## src/rtl/pass_engine.sv

```systemverilog
// Datapath responder for the training-pass controller: steps forward/backward passes
// over N_ELEM elements, accumulates absolute-error loss and decides end of training.
module pass_engine #(
  parameter int DATA_W    = 8,
  parameter int LOSS_W    = 12,
  parameter int N_ELEM    = 4,
  parameter int ADDR_W    = 2,
  parameter int EPOCH_W   = 4,
  parameter int MAX_EPOCH = 15
) (
  input  logic                     clk_i,
  input  logic                     rst_i,
  input  logic                     en_i,
  input  logic                     f0_pass_i,
  input  logic                     f1_pass_i,
  input  logic                     b_pass_i,
  input  logic                     zero_loss_i,
  input  logic                     zero_final_i,
  input  logic                     zero_weight_update_i,
  input  logic signed [DATA_W-1:0] err_i,
  input  logic                     err_valid_i,
  output logic [ADDR_W-1:0]        addr_o,
  output logic                     fwd_active_o,
  output logic                     bwd_active_o,
  output logic                     f_end_o,
  output logic                     b_end_o,
  output logic                     zero_end_check_o,
  output logic [LOSS_W-1:0]        loss_o,
  output logic [EPOCH_W-1:0]       epoch_o,
  output logic [7:0]               upd_cnt_o
);

  typedef enum logic [2:0] {S_IDLE, S_FWD, S_CHECK, S_BWD, S_HOLD} state_e;
  localparam logic [1:0] SRV_F0 = 2'd0;
  localparam logic [1:0] SRV_F1 = 2'd1;
  localparam logic [1:0] SRV_B  = 2'd2;

  state_e              state_q, state_d;
  logic [1:0]          served_q, served_d;
  logic [ADDR_W-1:0]   addr_q, addr_d;
  logic [LOSS_W-1:0]   loss_q, loss_d;
  logic [LOSS_W-1:0]   loss_out_q, loss_out_d;
  logic [EPOCH_W-1:0]  epoch_q, epoch_d;
  logic [7:0]          upd_q, upd_d;
  logic                f_end_q, f_end_d;
  logic                b_end_q, b_end_d;
  logic                zec_q, zec_d;
  logic                fwd_act_q, fwd_act_d;
  logic                bwd_act_q, bwd_act_d;

  logic                served_lvl;
  logic                last_elem;
  logic [DATA_W-1:0]   abs_err;
  logic [LOSS_W:0]     loss_sum;
  logic [LOSS_W-1:0]   loss_sat;

  always_comb begin
    case (served_q)
      SRV_B:   served_lvl = b_pass_i;
      SRV_F1:  served_lvl = f1_pass_i;
      default: served_lvl = f0_pass_i;
    endcase
  end

  assign last_elem = (addr_q == ADDR_W'(N_ELEM - 1));
  // Most-negative sample wraps to 2**(DATA_W-1), which is correct as unsigned.
  assign abs_err   = err_i[DATA_W-1] ? $unsigned(-err_i) : $unsigned(err_i);
  assign loss_sum  = {1'b0, loss_q} + {{(LOSS_W + 1 - DATA_W){1'b0}}, abs_err};
  assign loss_sat  = loss_sum[LOSS_W] ? {LOSS_W{1'b1}} : loss_sum[LOSS_W-1:0];

  always_ff @(posedge clk_i or negedge rst_i) begin
    if (!rst_i) state_q <= S_IDLE;
    else        state_q <= state_d;
  end

  always_comb begin
    state_d = state_q;
    if (en_i) begin
      case (state_q)
        S_IDLE: begin
          if (b_pass_i)                    state_d = S_BWD;
          else if (f1_pass_i || f0_pass_i) state_d = S_FWD;
        end
        S_FWD: begin
          if (!served_lvl)                    state_d = S_IDLE;
          else if (err_valid_i && last_elem)  state_d = S_CHECK;
        end
        S_CHECK: state_d = S_HOLD;
        S_BWD: begin
          if (!served_lvl)    state_d = S_IDLE;
          else if (last_elem) state_d = S_HOLD;
        end
        S_HOLD: if (!served_lvl) state_d = S_IDLE;
        default: state_d = S_IDLE;
      endcase
    end
  end

  always_comb begin
    served_d   = served_q;
    addr_d     = addr_q;
    loss_d     = loss_q;
    loss_out_d = loss_out_q;
    epoch_d    = epoch_q;
    upd_d      = upd_q;
    f_end_d    = f_end_q;
    b_end_d    = b_end_q;
    zec_d      = zec_q;
    if (en_i) begin
      f_end_d = 1'b0;
      b_end_d = 1'b0;
      case (state_q)
        S_IDLE: begin
          addr_d = '0;
          if (b_pass_i)       served_d = SRV_B;
          else if (f1_pass_i) served_d = SRV_F1;
          else if (f0_pass_i) served_d = SRV_F0;
        end
        S_FWD: begin
          if (!served_lvl) begin
            addr_d = '0;
          end else if (err_valid_i) begin
            loss_d = loss_sat;
            addr_d = last_elem ? '0 : addr_q + 1'b1;
          end
        end
        S_CHECK: begin
          loss_out_d = loss_q;
          if (served_q == SRV_F1 && (loss_q == '0 || epoch_q == EPOCH_W'(MAX_EPOCH)))
            zec_d = 1'b1;
          else
            f_end_d = 1'b1;
        end
        S_BWD: begin
          if (!served_lvl) begin
            addr_d = '0;
          end else begin
            upd_d = (upd_q == 8'hFF) ? upd_q : upd_q + 8'd1;
            if (last_elem) begin
              addr_d  = '0;
              b_end_d = 1'b1;
              epoch_d = (epoch_q == EPOCH_W'(MAX_EPOCH)) ? epoch_q : epoch_q + 1'b1;
            end else begin
              addr_d = addr_q + 1'b1;
            end
          end
        end
        S_HOLD: if (!served_lvl) zec_d = 1'b0;
        default: ;
      endcase
    end
    // Clear strobes override everything, independent of en_i.
    if (zero_loss_i)          loss_d     = '0;
    if (zero_final_i)         loss_out_d = '0;
    if (zero_weight_update_i) upd_d      = '0;
    fwd_act_d = (state_d == S_FWD);
    bwd_act_d = (state_d == S_BWD);
  end

  always_ff @(posedge clk_i or negedge rst_i) begin
    if (!rst_i) begin
      served_q   <= SRV_F0;
      addr_q     <= '0;
      loss_q     <= '0;
      loss_out_q <= '0;
      epoch_q    <= '0;
      upd_q      <= '0;
      f_end_q    <= 1'b0;
      b_end_q    <= 1'b0;
      zec_q      <= 1'b0;
      fwd_act_q  <= 1'b0;
      bwd_act_q  <= 1'b0;
    end else begin
      served_q   <= served_d;
      addr_q     <= addr_d;
      loss_q     <= loss_d;
      loss_out_q <= loss_out_d;
      epoch_q    <= epoch_d;
      upd_q      <= upd_d;
      f_end_q    <= f_end_d;
      b_end_q    <= b_end_d;
      zec_q      <= zec_d;
      fwd_act_q  <= fwd_act_d;
      bwd_act_q  <= bwd_act_d;
    end
  end

  assign addr_o           = addr_q;
  assign fwd_active_o     = fwd_act_q;
  assign bwd_active_o     = bwd_act_q;
  assign f_end_o          = f_end_q;
  assign b_end_o          = b_end_q;
  assign zero_end_check_o = zec_q;
  assign loss_o           = loss_out_q;
  assign epoch_o          = epoch_q;
  assign upd_cnt_o        = upd_q;

endmodule

```

## config.mk

```make
export PLATFORM = ihp-sg13g2
export DESIGN_NAME = pass_engine
export DESIGN_NICKNAME = d
export VERILOG_FILES = /design/src/rtl/pass_engine.sv
export SDC_FILE = /design/constraint.sdc
export NUM_CORES = 1
export LEC_CHECK = 0
export ABC_CLOCK_PERIOD_IN_PS = 4400
export BUFFER_PORTS_ARGS = -buffer_cell sg13g2_buf_2
export CORE_ASPECT_RATIO = 0.6
export CORE_UTILIZATION = 30
export CTS_CLUSTER_SIZE = 8
export DETAILED_ROUTE_END_ITERATION = 8
export RECOVER_POWER = 100
export SETUP_SLACK_MARGIN = 0.02
export SYNTH_ARGS = -nofsm -noshare
export SYNTH_HDL_FRONTEND = slang
export SYNTH_SLANG_ARGS = --single-unit
```

## constraint.sdc

```tcl
create_clock -name clk_i -period 4.4 [get_ports clk_i]
set_input_delay 0.22 -clock clk_i [delete_from_list [all_inputs] [get_ports clk_i]]
set_output_delay 0.22 -clock clk_i [all_outputs]
set_load 0.02 [all_outputs]
```

# --- After elaboration in Yosys (flattened, before gate mapping) ---
# Cells that the tools add are included.
# W data, S select, Z words.
totals:
  ff_bits: 48
  inputBits: 18
  out_inout_bits: 31
  elab_cells: 99
classes:
  add_sub_neg: 5
  n_eq_ne: 15
  mux: 41
  bitwise: 1
  n_reduce_logical: 25
ops:
  columns: ["operator", "n"]
  rows:
  - ["$mux W12", 9]
  - ["$mux W8", 6]
  - ["$mux W3", 8]
  - ["$reduce_bool A2 Y1", 10]
  - ["$pmux W3 S5", 1]
  - ["$mux W2", 7]
  - ["$add A12 B8 Y13", 1]
  - ["$logic_not A12 Y1", 1]
  - ["$reduce_and A4 Y1", 3]
  - ["$eq A3 B2 Y1 const B", 3]
  - ["$add A8 B1 Y8 const B", 1]
  - ["$eq A8 B8 Y1 const B", 1]
  - ["$neg A8 Y8", 1]
  - ["$mux W1", 7]
  - ["$eq A3 B1 Y1 const B", 2]
  - ["$ne A2 B2 Y1 const B", 3]
  - ["$pmux W2 S3", 1]
  - ["$reduce_and A3 Y1", 2]
  - ["$reduce_bool A3 Y1", 2]
  - ["$reduce_and A5 Y1", 1]
  - ["$add A4 B1 Y4 const B", 1]
  - ["$eq A2 B2 Y1 const B", 2]
  - ["$eq A4 B4 Y1 const B", 1]
  - ["$pmux W1 S2", 2]
  - ["other kinds (9)", 11]

# --- Logic depth before layout (Yosys ltp) ---
# Gate-level depths: netlist of the first run.
logic_depth:
  depth_word: 9
  mapped_depth: 10
  mapped_depth_nobuf: 9

# --- Worst setup path before layout of the first run ---
# Ideal clock, no wire load.
synth_path:
  path_kind: "input port to flip-flop"
  start: "input port err_i[0]"
  end: "register loss_q[0]"
  setup_ps: 138
  arrival_time_ps: 1576
  slack_ps: 2686
  stages: 10
  cell_sequence: "buf_8 or4_1 nand2_2 xnor2_1 nor2_1 o21ai_1 a21oi_2 nor3_2 nor2b_2 a221oi_1"
synth_between:
  elab_chain_cells: 9
synth_lines:
  columns: ["element", "line_no", "source"]
  rows:
  - ["start, declared", "20", "input logic signed [DATA_W-1:0] err_i,"]
  - ["$neg A8 Y8", "67", "assign abs_err = err_i[DATA_W-1] ? $unsigned(-err_i) : $unsigned(err_i);"]
  - ["$mux W8 *", "67", null]
  - ["$add A12 B8 Y13 *", "68", "assign loss_sum = {1'b0, loss_q} + {{(LOSS_W + 1 - DATA_W){1'b0}}, abs_err};"]
  - ["$mux W12 *", "69", "assign loss_sat = loss_sum[LOSS_W] ? {LOSS_W{1'b1}} : loss_sum[LOSS_W-1:0];"]
  - ["$mux W12 *", "122", "end else if (err_valid_i) begin"]
  - ["$mux W12 *", "120", "if (!served_lvl) begin"]
  - ["$mux W12 *", "112", "case (state_q)"]
  - ["$mux W12 *", "109", "if (en_i) begin"]
  - ["$mux W12 *", "153", "if (zero_loss_i) loss_d = '0;"]
  - ["end signal, assigned", "176", "loss_q <= loss_d;"]
  - ["end, declared", "41", "logic [LOSS_W-1:0] loss_q, loss_d;"]
# Mark *: on every way between the ends. The rest lies on a longest branch, timed or not. The select of a mux whose other input is x is not followed.
# A chain may end at the register's enable or synchronous reset.

# --- Final worst setup path of the first run ---
layout_path:
  start: "input port err_i[7]"
  end: "register loss_q[4]"
# The elaborated chain is that of the path after synthesis.

==> out/results.tsv, run 1 <==
metric	value	unit
post-cts hold buffer count	0	
Main synth FF type	dfrbpq_1	
post-synth cell types	32	
power share of the clock group	22.7	%
WP data arrival	2.28	ns
Final Instance Area	5670	sq um
All-Layer GR Usage	5.32	%
CTS tree	built	
Reg2Reg Launch Point	loss_q[1]$_DFFE_PN0P_	
Metal3 WL post-DR	5.36	mm
outcome	complete, no violations	
synth warn	1	
initial core utilization	30.8	%
DR WL/cell	26.0	microns
pwr dens	199	nW/um^2
vias in the first global route	2760	
DRT iter0 DRCs	135	
switching share of power	22.5	%
Reg clk slew, reported paths	0.03	ns
root buffer cell	buf_8	
Boundary Pins	49	
n_taps	0	
largest net degree at the start of global routing	9	
TNS Setup	0	ns
Max Cap Violations	0	
GRT busiest layer	Metal2	
CP endpoint	loss_q[4]$_DFFE_PN0P_	
Comb pwr share	17.0	%
sequential share of the synthesized area	46.6	%
min-delay src	zero_final_i	
Worst Setup End Kind	flip-flop	
CTS Buffer Depth	2	
R2R cell count	10	
RePlAce Congestion	0.502	
WL final	10.4	mm
die width	203	microns
Critical Path RT	4.43	ns
critical path fanouts, max	8	
FF+latch count, synth	48	
Metal4 usage	0	%
Clock Skews	0.00244	ns
HP Class	input pin to flip-flop	
initial antenna violation count	0	
CTS Sinks	48	
dpl hpwl	8.42	mm
crit share post-route	51.1	%
Mapped Nets	350	
via count	2519	
final net count	420	
worst slew margin relative to its limit	71.6	%
slowest stage delay, CP	0.23	ns
fillers	1104	
core area	16400	sq um
top cell type's share of synthesized area	46.6	%
H-Tree Depth	3	
most frequent CP cell	buf_1	
Reg power frac	60.3	%
share of cells above drive strength 1	6.75	%
post-layout minimum cycle time	2.25	ns
DR vias/cell	6.30	
drt pass-1 iters	4	
leading post-synthesis cells by cell area	dfrbpq_1 47%, nand2_1 6.3%, nor2_1 4.2%	
Port Buffers	48	
Metal2 usage	11.8	%
worst-skew pair later-pin latency	0.17	ns
syn_area_per_cell	15.2	sq um
max-fanout violation count	0	
hold slack	0.197	ns
worst setup path startpoint	err_i[7]	
placed inst area	5530	sq um
first-pass GRT wire length	16.9	mm
Inst Count DP	391	
Worst R2R Setup Slack	2.25	ns
Syn-to-layout area delta	12.2	%
Crit Reg-Reg Endpoint	loss_q[4]$_DFFE_PN0P_	
CP max stage cell	o21ai_1	
routed length on Metal4	72	microns
die height	136	microns
unrepaired setup endpoints after global routing	no	
Metal2 Wirelength	4.98	mm
fmax	445	MHz
row count	26	
CTS buffer count	9	
antenna cells	0	
# DRC	0	
Metal3 Use GR	9.72	%
Finished Core Util	34.5	%
non-filler instance count after layout	400	
Post-CTS Resized	0	
Sw Pwr	0.000254	W
Post-Syn Instances	332	
ANT nets after route	0	
synthesized area	5050	sq um
final hold vios	0	
Lkg Pwr	687	nW
largest area contributor in the netlist	dfrbpq_1	
Setup Fix Bufs, Post-CTS	0	
grt total ovfl	0	
die area	27400	sq um
critical path launch point type	input pin	
Worst-Margin Slew	0.713	ns
Pint	0.000876	W
crit path kind	input pin to flip-flop	
CP Cell Sequence	buf_1 > buf_1 > nor2b_1 > a221oi_1 > nor2_1 > nor2_1 > o21ai_1 > a21oi_1 > nor3_1 > buf_1 > nor2b_1 > a221oi_1	
Slew Limit Fails	0	
# setup viols final	0	
IR drop worst, VDD	0.00267	V
## logic make-up after synthesis
| logic type | Yosys count | synth area share, % |
|---|---|---|
| compound gates | 67 | 13.9 |
| xor+xnor | 16 | 4.60 |
| buf+inv | 30 | 4.20 |
| flops | 48 | 46.6 |
| mux | 5 | 1.80 |
| simple gates | 166 | 29.0 |
## power by group through the flow
stage	combinational [W]	clock, W	sequential [W]
2_1_floorplan	0.000125	0	0.000686
4_1_cts	0.000197	0.000265	0.000681
6_report	0.000192	0.000257	0.000682
3_5_place_dp	0.000196	0	0.000686
5_1_grt	0.000215	0.000281	0.000685
3_3_place_gp	0.000190	0	0.000684
## placed cells by master (no fill, tap or decap), drive strengths merged
cell,n
or3,4
a21o,7
xnor2,10
and3,2
dfrbpq,48
nor2b,9
or2,4
a22oi,4
and2,11
and4,2
mux2,5
xor2,6
nand4,8
a21oi,24
inv,21
nand2,45
nand2b,9
buf,77
nand3b,3
nand3,9
o21ai,22
a221oi,10
nor3,24
or4,1
nor2,29
nor4,6
## worst min path at each step
stage	endpoint	slack [ns]	cells after the start
6_report	loss_o[0]$_DFFE_PN0P_	0.20	2
2_1_floorplan	loss_o[0]$_DFFE_PN0P_	0.27	1
3_3_place_gp	loss_o[0]$_DFFE_PN0P_	0.28	2
5_1_grt	loss_o[3]$_DFFE_PN0P_	0.19	2
3_5_place_dp	loss_o[1]$_DFFE_PN0P_	0.29	2
4_1_cts	loss_o[0]$_DFFE_PN0P_	0.18	2
## metal layers
| layer | share of wire (%) | vias to the layer above |
|---|---|---|
| Metal1 | - | 1330 |
| Metal4 | 0.69 | 0 |
| Metal2 | 48 | 1168 |
| Metal3 | 51 | 21 |
| Metal5 | 0 | - |
## cell usage after synthesis, types with 2 or more instances
library cell  instances
dfrbpq_1             48
nand2_1              44
nor2_1               29
a21oi_1              23
nor3_1               23
o21ai_1              22
inv_1                21
and2_1               11
a221oi_1             10
xnor2_1              10
nand2b_1              9
nand3_1               9
nand4_1               8
nor2b_1               8
a21o_1                7
buf_1                 7
nor4_1                6
xor2_1                6
mux2_1                5
a22oi_1               4
or2_1                 4
nand3b_1              3
and3_1                2
and4_1                2
buf_8                 2
or3_1                 2
or3_2                 2
## critical path: cells and delay by family
kind | cells | cell delay, ns
compound gates | 4 | 0.72
buf+inv | 3 | 0.53
simple gates | 5 | 0.80
## sequential cells by signal, indices dropped and copies added (netlist names)
name / cells
addr_o: 2
b_end_o: 1
bwd_active_o: 1
epoch_o: 4
f_end_o: 1
fwd_active_o: 1
loss_o: 12
loss_q: 12
served_q: 2
state_q: 3
upd_cnt_o: 8
zero_end_check_o: 1
## stage by stage
| stage | setup WS, ns | total power [W] |
|---|---|---|
| finish | 2.15 | 0.00113 |
| global placement | 2.29 | 0.000874 |
| floorplan | 2.69 | 0.000811 |
| global route | 1.87 | 0.00118 |
| detailed placement | 2.17 | 0.000882 |
| CTS | 2.26 | 0.00114 |
## final cells by class
cell class / instances / area (sq um) / area share [%]
multi-input cells: 254 / 2470 / 43.6
inverters: 21 / 114 / 2.02
flip-flops and latches: 48 / 2350 / 41.5
clock buffers: 9 / 212 / 3.74
repair buffers: 68 / 521 / 9.18
Note: power is estimated with default switching activity, not from simulation.
==> run 2: changes to the inputs <==
Settings changed: ABC_CLOCK_PERIOD_IN_PS 4400 to 2000.
Clock period 4.4 ns to 2 ns, I/O delays scaled along.
==> run 2 against run 1 <==
Flip-flop and latch count did not move. Critical endpoint is now loss_q[6]$_DFFE_PN0P_. Final cell count grew 2.3%. Critical path depth decreased by 3. Largest cell class unchanged.
==> out/results.tsv, run 2 (synthesis gave the netlist of run 1 again) <==
metric	value	unit	change
vias in the first global route	2680		-2.9%
row count	26		unchanged
largest net degree at the start of global routing	9		unchanged
unrepaired setup endpoints after global routing	no		
core area	16400	sq um	unchanged
post-cts hold buffer count	0		unchanged
DR WL/cell	25.0	microns	-4.1%
worst-skew pair later-pin latency	0.17	ns	about the same
TNS Setup	0	ns	unchanged
die width	203	microns	unchanged
Reg power frac	60.1	%	-0.2 points
Lkg Pwr	682	nW	-0.78%
min-delay src	zero_loss_i		
switching share of power	22.3	%	-0.22 points
RePlAce Congestion	0.498		-0.86%
worst slew margin relative to its limit	82.0	%	+10 points
ANT nets after route	0		unchanged
via count	2500		-0.75%
H-Tree Depth	3		unchanged
HP Class	input pin to flip-flop		
DR vias/cell	6.11		-2.9%
die area	27400	sq um	unchanged
CTS Buffer Depth	2		unchanged
non-filler instance count after layout	409		+2.3%
final net count	429		+2.1%
Boundary Pins	49		unchanged
root buffer cell	buf_8		
Slew Limit Fails	0		unchanged
Metal4 usage	0.0683	%	+0.068 points
Worst-Margin Slew	0.450	ns	-0.263 ns
n_taps	0		unchanged
slowest stage delay, CP	0.23	ns	about the same
Hold Crit Depth	2		unchanged
WL final	10.2	mm	-1.9%
Reg clk slew, reported paths	0.03	ns	about the same
critical path fanouts, max	6		-2
Port Buffers	48		unchanged
power share of the clock group	22.6	%	about the same
CP max stage cell	dfrbpq_1		
pwr dens	429	nW/um^2	+120%
hold slack	0.0863	ns	-0.111 ns
initial core utilization	30.8	%	unchanged
Worst Setup End Kind	flip-flop		
Max Cap Violations	0		unchanged
critical path launch point type	flip-flop		
WP data arrival	1.79	ns	-0.49 ns
Metal2 Wirelength	4.91	mm	-1.3%
Inst Count DP	396		+1.3%
CTS buffer count	9		unchanged
All-Layer GR Usage	5.16	%	-0.16 points
routed length on Metal4	87	microns	+21%
Reg2Reg Launch Point	loss_q[1]$_DFFE_PN0P_		
Comb pwr share	17.3	%	+0.3 points
DRT iter0 DRCs	132		-2.2%
post-layout minimum cycle time	1.76	ns	
initial antenna violation count	0		unchanged
antenna cells	0		unchanged
GRT busiest layer	Metal2		
share of cells above drive strength 1	8.31	%	+1.6 points
drt pass-1 iters	4		unchanged
Pint	0.00193	W	+120%
Metal3 Use GR	9.54	%	-0.19 points
post-route total power	0.00248	W	+120%
first-pass GRT wire length	16.4	mm	-2.9%
crit share post-route	87.9	%	
dpl hpwl	8.44	mm	+0.22%
CTS Sinks	48		unchanged
Clock Skews	0.00330	ns	+0.000854 ns
Syn-to-layout area delta	14.5	%	
die height	136	microns	unchanged
# setup viols final	0		unchanged
max-fanout violation count	0		unchanged
outcome	complete, no violations		
R2R cell count	9		-1
IR drop worst, VDD	0.00442	V	+66%
CP Cell Sequence	or2_1 > nand4_1 > nand4_1 > nand4_1 > o21ai_1 > a21oi_2 > nor3_2 > a221oi_1 > nor4_1		
crit path kind	flip-flop to flip-flop		
# DRC	0		unchanged
most frequent CP cell	nand4_1		
Critical Path RT	2.03	ns	-2.40 ns
Metal3 WL post-DR	5.21	mm	-2.7%
fmax	569	MHz	
Sw Pwr	0.000553	W	+120%
worst setup path startpoint	loss_q[1]$_DFFE_PN0P_		
CTS tree	built		
Metal2 usage	11.2	%	-0.58 points
commonest non-fill, non-tap cell in the layout	buf_1		
most frequent cells in the layout	60 x buf_1, 48 x dfrbpq_1, 44 x nand2_1, 29 x nor2_1, 23 x a21oi_1		
final hold vios	0		unchanged
grt total ovfl	0		unchanged
run 2: cell types whose count changed in the layout (fill, tap and decap cells not counted), sizes merged:
cell | previous run | this run
buf | 77 | 86
run 2: what timing repair did:
item                                    in CTS  in global routing
resized for setup                            0                  2
setup buffers                                0                  4
endpoints found under the setup margin       0                 11
run 2: layer usage:
layer   up-vias  part of all wire, %
Metal3       28                   51
Metal4        0                 0.85
Metal5        -                    0
Metal1     1351                    -
Metal2     1121                   48
run 2: final timing paths:
path | end | slack, ns
worst max-delay path | loss_q[6]$_DFFE_PN0P_ | 0.24
worst min register to register | loss_o[1]$_DFFE_PN0P_ | 0.30
max in group asynchronous | upd_cnt_o[3]$_DFFE_PN0P_ | 1.27
min in group asynchronous | bwd_active_o$_DFF_PN0_ | 0.19
worst min-delay path | loss_q[11]$_DFFE_PN0P_ | 0.09
worst max register to register | loss_q[6]$_DFFE_PN0P_ | 0.24
run 2: final cells by class:
class                   instances  area (sq um)
clock buffers                   9           212
fillers                      1100         10600
inverters                      21           114
multi-input cells             254          2500
flip-flops and latches         48          2350
repair buffers                 77           604
run 2: power by group through the flow:
stage,Clock [W],Sequential (W),Combinational [W]
2_1_floorplan,0,0.00151,0.000275
3_3_place_gp,0,0.00150,0.000419
3_5_place_dp,0,0.00151,0.000432
4_1_cts,0.000573,0.00149,0.000432
5_1_grt,0.000606,0.00150,0.000482
6_report,0.000561,0.00149,0.000429
run 2: per-stage QoR:
step / utilization, % / worst slack [ns] / cell area [sq um]
floorplan: - / 0.406 / 5050
global placement: 33.9 / 0.166 / 5570
detailed placement: 33.9 / 0.0794 / 5570
CTS: 35.2 / 0.0654 / 5780
global route: 35.2 / 0.0296 / 5780
finish: 35.2 / 0.242 / 5780
run 2: worst max-delay path: cells and delay by family, from the launching register on:
family | cells | cell delay (ns)
simple gates | 6 | 0.95
compound gates | 3 | 0.43
flops | 1 | 0.23
